===== src/rtl/membus_arbiter.sv =====
// Two-port round-robin arbiter sharing one membus. Grant is combinational in
// the issue cycle; ack and read data return one cycle later with a lock for RMW.

module membus_arbiter_port #(
  parameter int width = 16
) (
  input  logic             clk,
  input  logic             reset,
  input  logic             grant,
  input  logic             we,
  input  logic [width-1:0] bus_data_read,
  output logic             inflight,
  output logic             ack,
  output logic [width-1:0] rdata
);
  logic             pend_we;
  logic [width-1:0] hold;

  always_ff @(posedge clk) begin
    if (reset) begin
      inflight <= 1'b0;
      pend_we  <= 1'b0;
      hold     <= '0;
    end else begin
      inflight <= grant;
      if (grant) pend_we <= we;
      if (inflight && !pend_we) hold <= bus_data_read;
    end
  end

  // Read data passes straight through on the ack cycle, then the hold takes over.
  assign ack   = inflight & ~reset;
  assign rdata = reset ? '0 : ((ack && !pend_we) ? bus_data_read : hold);
endmodule

module membus_arbiter #(
  parameter int width      = 16,
  parameter int addr_width = 9
) (
  input  logic                  clk,
  input  logic                  reset,
  input  logic                  r0_req,
  input  logic                  r0_we,
  input  logic                  r0_lock,
  input  logic [addr_width-1:0] r0_addr,
  input  logic [width-1:0]      r0_wdata,
  output logic                  r0_ack,
  output logic [width-1:0]      r0_rdata,
  input  logic                  r1_req,
  input  logic                  r1_we,
  input  logic                  r1_lock,
  input  logic [addr_width-1:0] r1_addr,
  input  logic [width-1:0]      r1_wdata,
  output logic                  r1_ack,
  output logic [width-1:0]      r1_rdata,
  output logic [addr_width-1:0] bus_addr,
  output logic [width-1:0]      bus_data_write,
  output logic                  bus_w_strobe,
  input  logic [width-1:0]      bus_data_read
);
  localparam int NUM_PORTS = 2;

  logic [NUM_PORTS-1:0]                 req, we, lk, elig, gnt, inflight, ack;
  logic [NUM_PORTS-1:0][addr_width-1:0] addr;
  logic [NUM_PORTS-1:0][width-1:0]      wdata, rdata;
  logic                                 last_gnt, lock_held, lock_owner;
  logic                                 sel, gnt_any;
  logic [addr_width-1:0]                addr_q;
  logic [width-1:0]                     wdata_q;

  assign req   = {r1_req, r0_req};
  assign we    = {r1_we, r0_we};
  assign lk    = {r1_lock, r0_lock};
  assign addr  = {r1_addr, r0_addr};
  assign wdata = {r1_wdata, r0_wdata};

  // A port with an ack due this cycle is skipped so its held req is not re-granted.
  for (genvar i = 0; i < NUM_PORTS; i++) begin : gen_elig
    assign elig[i] = ~reset & req[i] & ~inflight[i] & ~(lock_held & (lock_owner != 1'(i)));
  end

  always_comb begin
    gnt_any = |elig;
    sel     = (&elig) ? ~last_gnt : elig[1];
    gnt     = '0;
    if (gnt_any) gnt = sel ? 2'b10 : 2'b01;
  end

  assign bus_addr       = gnt_any ? addr[sel]  : addr_q;
  assign bus_data_write = gnt_any ? wdata[sel] : wdata_q;
  assign bus_w_strobe   = gnt_any & we[sel];

  always_ff @(posedge clk) begin
    if (reset) begin
      last_gnt   <= 1'b1;  // port 0 wins the first tie
      lock_held  <= 1'b0;
      lock_owner <= 1'b0;
      addr_q     <= '0;
      wdata_q    <= '0;
    end else if (gnt_any) begin
      last_gnt <= sel;
      addr_q   <= addr[sel];
      wdata_q  <= wdata[sel];
      if (lk[sel]) begin
        lock_held  <= 1'b1;
        lock_owner <= sel;
      end else if (lock_held && lock_owner == sel) begin
        lock_held <= 1'b0;
      end
    end
  end

  membus_arbiter_port #(.width(width)) u_port [NUM_PORTS-1:0] (
    .clk           (clk),
    .reset         (reset),
    .grant         (gnt),
    .we            (we),
    .bus_data_read (bus_data_read),
    .inflight      (inflight),
    .ack           (ack),
    .rdata         (rdata)
  );

  assign r0_ack   = ack[0];
  assign r1_ack   = ack[1];
  assign r0_rdata = rdata[0];
  assign r1_rdata = rdata[1];

  // A pending request that was neither granted nor acked must still be there next cycle.
  for (genvar i = 0; i < NUM_PORTS; i++) begin : gen_chk
    a_req_held: assert property (@(posedge clk) disable iff (reset)
      (req[i] && !gnt[i] && !inflight[i]) |=> req[i]);
  end
endmodule


===== config.mk =====
export PLATFORM = asap7
export DESIGN_NAME = membus_arbiter
export DESIGN_NICKNAME = d
export VERILOG_FILES = /design/src/rtl/membus_arbiter.sv
export SDC_FILE = /design/constraint.sdc
export NUM_CORES = 1
export LEC_CHECK = 0
export BUFFER_PORTS_ARGS = -buffer_cell BUFx3_ASAP7_75t_R
export CAP_MARGIN = 20
export CORE_MARGIN = 2.5
export CORE_UTILIZATION = 47
export CORNER = WC
export DETAILED_ROUTE_END_ITERATION = 8
export PLACE_DENSITY = 0.79
export SYNTH_ARGS = -nofsm -noshare
export SYNTH_HDL_FRONTEND = slang
export SYNTH_SLANG_ARGS = --single-unit

===== constraint.sdc =====
# times in ps, capacitances in fF
create_clock -name clk -period 390 [get_ports clk]
set_input_delay 78 -clock clk [delete_from_list [all_inputs] [get_ports clk]]
set_output_delay 78 -clock clk [all_outputs]
set_load 1 [all_outputs]

==> impl_metrics.ini, run 1 <==
[status]
status = finished, violations left
violations = negative setup slack

[synthesis]
synth_top_area_frac = 0.3709
mappedNetlistNets = 446
synth_async_sr_flop_share = 0
synthFlopType = DFFHQNx1
yosysSeqAreaShare = 0.3709
yosys.area.top_type = DFFHQNx1
synth_cell_types = 24
ys_ff_latch = 64
netlist_instances = 372
yosys_warnings = 1
synth_common_cells = BUFx2 (92), OA211x2 (66), DFFHQNx1 (64)
synth_area_per_cell_um2 = 0.1353
yosysMostFrequentCell = BUFx2
synth_area_leaders = DFFHQNx1 (37%), OA211x2 (15%), BUFx2 (13%)
syn_area_um2 = 50.32

[drt]
drt-total-wl_mm = 1.342
num_vias = 4178
viasPerCell = 7.421
ant_nets = 0
avgRoutedWirePerCell_um = 2.384
dr.pass1.iters = 4
drt_iter0_drc = 215
drc_errors = 0

[worst_setup_path]
start_kind = flop
arrival_ps = 474
path_class = flop to output port
cp.required_ps = 312
rr_worst_depth = 7
path_max_fanout = 11
end_kind = output port

[die]
io-pin-count = 134
placement_rows = 37
die_width_um = 15.35
core_area_um2 = 102.5
initial_core_util = 0.4909
die_h_um = 15.35
dieArea_um2 = 235.5

[place]
dpl.cell_count = 524
gp_congestion = 0.5528
dpl_cell_area_um2 = 60.29
dp_hpwl_um = 978.6
io_buffer_count = 133

[clock_tree]
cts.sinks = 64
cts_max_level = 3
clockBufferDepth = 2
numCtsBuffers = 9
clock_latency_ps = 92
clockRootBuffer = BUFx2
path_clk_slew_ps = 46
cts_tree = built

[timing]
period_minus_slack_ps = 552.1
fmaxAchievable_mhz = 1811
finalHoldViolCount = 0
hold_ws_ps = 14.98
final.setup.worst_slack_ps = -162.1
clock-skew-final_ps = 7.642
relSlewSlack = 0.6553
rsz0062_at_grt = yes
finalMaxSlewViolations = 0
fin_crit_sh = 1.416
worstMarginPinSlew_ps = 110.3
setup_viol = 86

[layout]
fin_area_um2 = 66.89
antennaDiodeCount = 0
layout.nets = 558
layout-drive-gt1-share = 0.7137
syn_to_final_growth_pct = 32.95
final_cells = 563
final_util = 0.6526
n_fill_cell = 515

[grt]
grt_pass1_wl_mm = 1.976
grt_pass1_vias = 3777
grt-ovfl-total = 0
grt_use_total = 0.06620
grt_max_degree = 53

[power_and_ir_drop]
power.density_nw_per_um2 = 6384
p_leak_uw = 0.9452
p_total_uw = 427.1
ir_drop_uv = 2766

[worst_hold_path]
hold_path_class = primary input to flop
min_path_cells = 3

[run]
max_cap_viol_count = 0
[flip-flops by register name, indices dropped and copies added, names as in the netlist]
signal and cells:
u_port.inflight 2, addr_q 9, last_gnt 1, lock_held 1, wdata_q 16, lock_owner 1
u_port.hold 32, u_port.pend_we 2
[critical path, stage by stage (launching register included)]
cell and delay (ps):
DFFHQNx1 98, NOR2x1 23, OR4x1 69, OA211x2 69, BUFx6f 41, AO221x1 50, BUFx3 31
[per-stage QoR]
stage | setup TNS, ps | worst slack [ps]
detailed placement | -1772 | -58.69
finish | -7857 | -162.1
CTS | -7592 | -165.3
global placement | -1572 | -52.82
global route | -9337 | -184.5
floorplan | -789.3 | -39.34
[final timing paths]
kind,end,slack (ps),start
max reg2reg,wdata_q[14]$_SDFF_PP0_,-46,lock_owner$_SDFFE_PP0P_
max,bus_addr[7],-162,lock_owner$_SDFFE_PP0P_
min reg2reg,wdata_q[2]$_SDFF_PP0_,115,wdata_q[2]$_SDFF_PP0_
min,lock_owner$_SDFFE_PP0P_,15,r0_lock
[cell type report]
type	count	area [µm²]	area share
Clock buffer	15	1.443	0.02158
Tap cell	74	2.158	0.03226
Timing Repair Buffer	201	18.97	0.2836
Sequential cell	64	18.66	0.2790
Multi-Input combinational cell	201	25.25	0.3775
Clock inverter	1	0.07290	0.001090
Inverter	7	0.3353	0.005013
[metal layers]
layer,track usage,up-vias,wire length [µm],share of wire
M1,-,1563,-,-
M2,0.1295,2188,437,0.33
M3,0.1189,319,577,0.43
M4,0.04091,106,189,0.14
M5,0.03820,2,137,0.10
M6,0,0,0,0
M7,0,-,0,0
[power breakdown]
part | internal (µW) | switching, µW
registers | 174 | 8.45
clock network | 46.7 | 52.8
logic | 87.1 | 56.6
total | 308 | 118
[cells in the final DEF (no fill, tap or decap)]
cell type and n:
OR2x2 3, AND2x2 1, AO22x2 1, NAND2x2 29
BUFx5 2, AOI21x1 1, NAND2x1 7, NOR2x1 30
INVx3 2, BUFx3 138, BUFx12f 6, AO32x1 1
OR2x6 1, AND3x2 1, BUFx6f 13, OR4x1 1
OA211x2 66, OA21x2 4, INVx1 6, AO21x1 2
AO222x2 25, OAI22x1 1, AND3x1 1, AOI22x1 1
BUFx2 50, DFFHQNx1 64, AO221x1 25, BUFx10 2
BUFx4f 5
[cells by family after synthesis]
logic type      Yosys count  share of synthesized area
simple gates             74                     0.1292
flops                    64                     0.3709
compound gates          127                     0.3370
buf+inv                 107                     0.1629
[what timing repair did]
item                                    CTS  global route
endpoints found under the setup margin   62            83
setup buffers                             9             4
pin swaps                                20             6
hold endpoints to repair                  1             0
gates resized for setup                  57            11
gates cloned                              8             2
hold buffers                              1             0
Power figures use the tool's default switching activity.
==> run 2, diff against run 1 <==
--- a/config.mk
+++ b/config.mk
@@ -7,11 +7,13 @@
 export LEC_CHECK = 0
 export BUFFER_PORTS_ARGS = -buffer_cell BUFx3_ASAP7_75t_R
 export CAP_MARGIN = 20
+export CELL_PAD_IN_SITES_DETAIL_PLACEMENT = 2
+export CELL_PAD_IN_SITES_GLOBAL_PLACEMENT = 2
 export CORE_MARGIN = 2.5
-export CORE_UTILIZATION = 47
+export CORE_UTILIZATION = 29
 export CORNER = WC
 export DETAILED_ROUTE_END_ITERATION = 8
-export PLACE_DENSITY = 0.79
+export PLACE_DENSITY_LB_ADDON = 0.1
 export SYNTH_ARGS = -nofsm -noshare
 export SYNTH_HDL_FRONTEND = slang
 export SYNTH_SLANG_ARGS = --single-unit
==> impl_metrics.ini, run 2 (synthesis gave the netlist of run 1 again) <==
[status]
status = finished, violations left
violations = negative setup slack

[layout]
n_fill_cell = 1009
mostFrequentLayoutCell = BUFx3
layout-drive-gt1-share = 0.7291
largest_reg_flops = 32
layout.nets = 561
reg.largest.list = u_port.hold (32), wdata_q (16), addr_q (9)
mostFrequentLayoutCells = BUFx3 (141), OA211x2 (66), DFFHQNx1 (64)
antennaDiodeCount = 0
syn_to_final_growth_pct = 37.76
top_register = u_port.hold

[power_and_ir_drop]
ir_drop_uv = 1656
power.density_nw_per_um2 = 6602
p_leak_uw = 0.9991
p_total_uw = 457.6

[timing]
fmaxAchievable_mhz = 1793
finalMaxSlewViolations = 0
fin_crit_sh = 1.430
final.setup.worst_slack_ps = -167.6
worstMarginPinSlew_ps = 162.2
relSlewSlack = 0.4930
finalHoldViolCount = 0
final.setup.tns_ps = -7790
hold_ws_ps = 21.33
rsz0062_at_grt = yes
clock-skew-final_ps = 5.350
setup_viol = 81
period_minus_slack_ps = 557.6

[drt]
dr_wl_m3_um = 682
num_vias = 4118
viasPerCell = 7.015
drt_iter0_drc = 142
drt-m2-wl_um = 540
ant_nets = 0
dr.pass1.iters = 4
drc_errors = 0
routed-wl-m4_um = 157
drt-total-wl_mm = 1.555
avgRoutedWirePerCell_um = 2.649

[die]
die_h_um = 18.17
die_width_um = 18.17
io-pin-count = 134
core_area_um2 = 170.1
dieArea_um2 = 330.2
placement_rows = 48
initial_core_util = 0.2959

[grt]
grt-ovfl-total = 0
grt_pass1_wl_mm = 2.272
grt_use_total = 0.05547
grt_pass1_vias = 4191
grt_max_degree = 57

[worst_setup_path]
path_max_fanout = 10
cp.required_ps = 312
path_class = flop to output port
start_kind = flop
end_kind = output port
startpoint = lock_owner$_SDFFE_PP0P_
timing.rr.start = lock_owner$_SDFFE_PP0P_
arrival_ps = 480

[clock_tree]
clockBufferDepth = 2
path_clk_slew_ps = 32
clock_latency_ps = 90
cts_tree = built
cts.sinks = 64
clockRootBuffer = BUFx4
numCtsBuffers = 9
cts_max_level = 3

[place]
gp_congestion = 0.5318
io_buffer_count = 133
dp_hpwl_mm = 1.126

[worst_hold_path]
min_from = r1_lock
hold_path_class = primary input to flop

[run]
max_cap_viol_count = 0
-- run 2: changes by cell type in the layout (fill, tap and decap cells not counted), sizes merged --
cell | before | now
BUF | 216 | 218
-- run 2: what timing repair did --
item | CTS | global route
pin swaps | 10 | 10
endpoints found under the setup margin | 72 | 82
cloned | 6 | 5
setup buffers | 6 | 6
resized for setup | 42 | 63
hold endpoints to repair | 1 | 0
hold buffers | 1 | 0
-- run 2: per-layer routing --
layer / global-route usage / up-vias / share of wire
M1: - / 1568 / -
M2: 0.1002 / 2203 / 0.35
M3: 0.1038 / 228 / 0.44
M4: 0.03358 / 117 / 0.10
M5: 0.03661 / 2 / 0.11
M6: 0 / 0 / 0
M7: 0 / - / 0
-- run 2: layout make-up --
cell class / count / area (µm²) / area share
multi-input combinational: 201 / 25.66 / 0.3702
timing repair buffer: 204 / 20.00 / 0.2886
sequential: 64 / 18.66 / 0.2692
tap: 96 / 2.799 / 0.04039
clock buffer: 14 / 1.779 / 0.02566
inverter: 7 / 0.3353 / 0.004838
clock inverter: 1 / 0.07290 / 0.001052
-- run 2: through the flow --
stage	util	setup WS, ps	std cells	instance area, µm²
global placement	0.3605	-64.67	550	61.31
CTS	0.3872	-171.6	578	65.84
detailed placement	0.3605	-66.01	550	61.31
floorplan	-	-39.34	372	50.56
global route	0.4076	-191.5	587	69.31
finish	0.4076	-167.6	587	69.31
-- run 2: worst paths after layout --
path	end	cells past startpoint	slack, ps
max	bus_data_write[15]	6	-168
min	lock_owner$_SDFFE_PP0P_	3	21
max reg2reg	u_port[1].pend_we$_SDFFE_PP0P_	8	-38
min reg2reg	last_gnt$_SDFFE_PP1P_	1	113
-- run 2: where the power goes --
| group | switching (µW) | internal, µW |
|---|---|---|
| sequential | 9.29 | 175 |
| clock | 56.5 | 66.2 |
| combinational | 58.3 | 91.1 |
| total | 124 | 332 |
-- run 2: worst max-delay path: stages (launching register included) --
cell      delay [ps]
DFFHQNx1         100
NOR2x1            24
OR4x1             63
OA211x2           73
BUFx6f            43
AO221x1           53
BUFx3             32
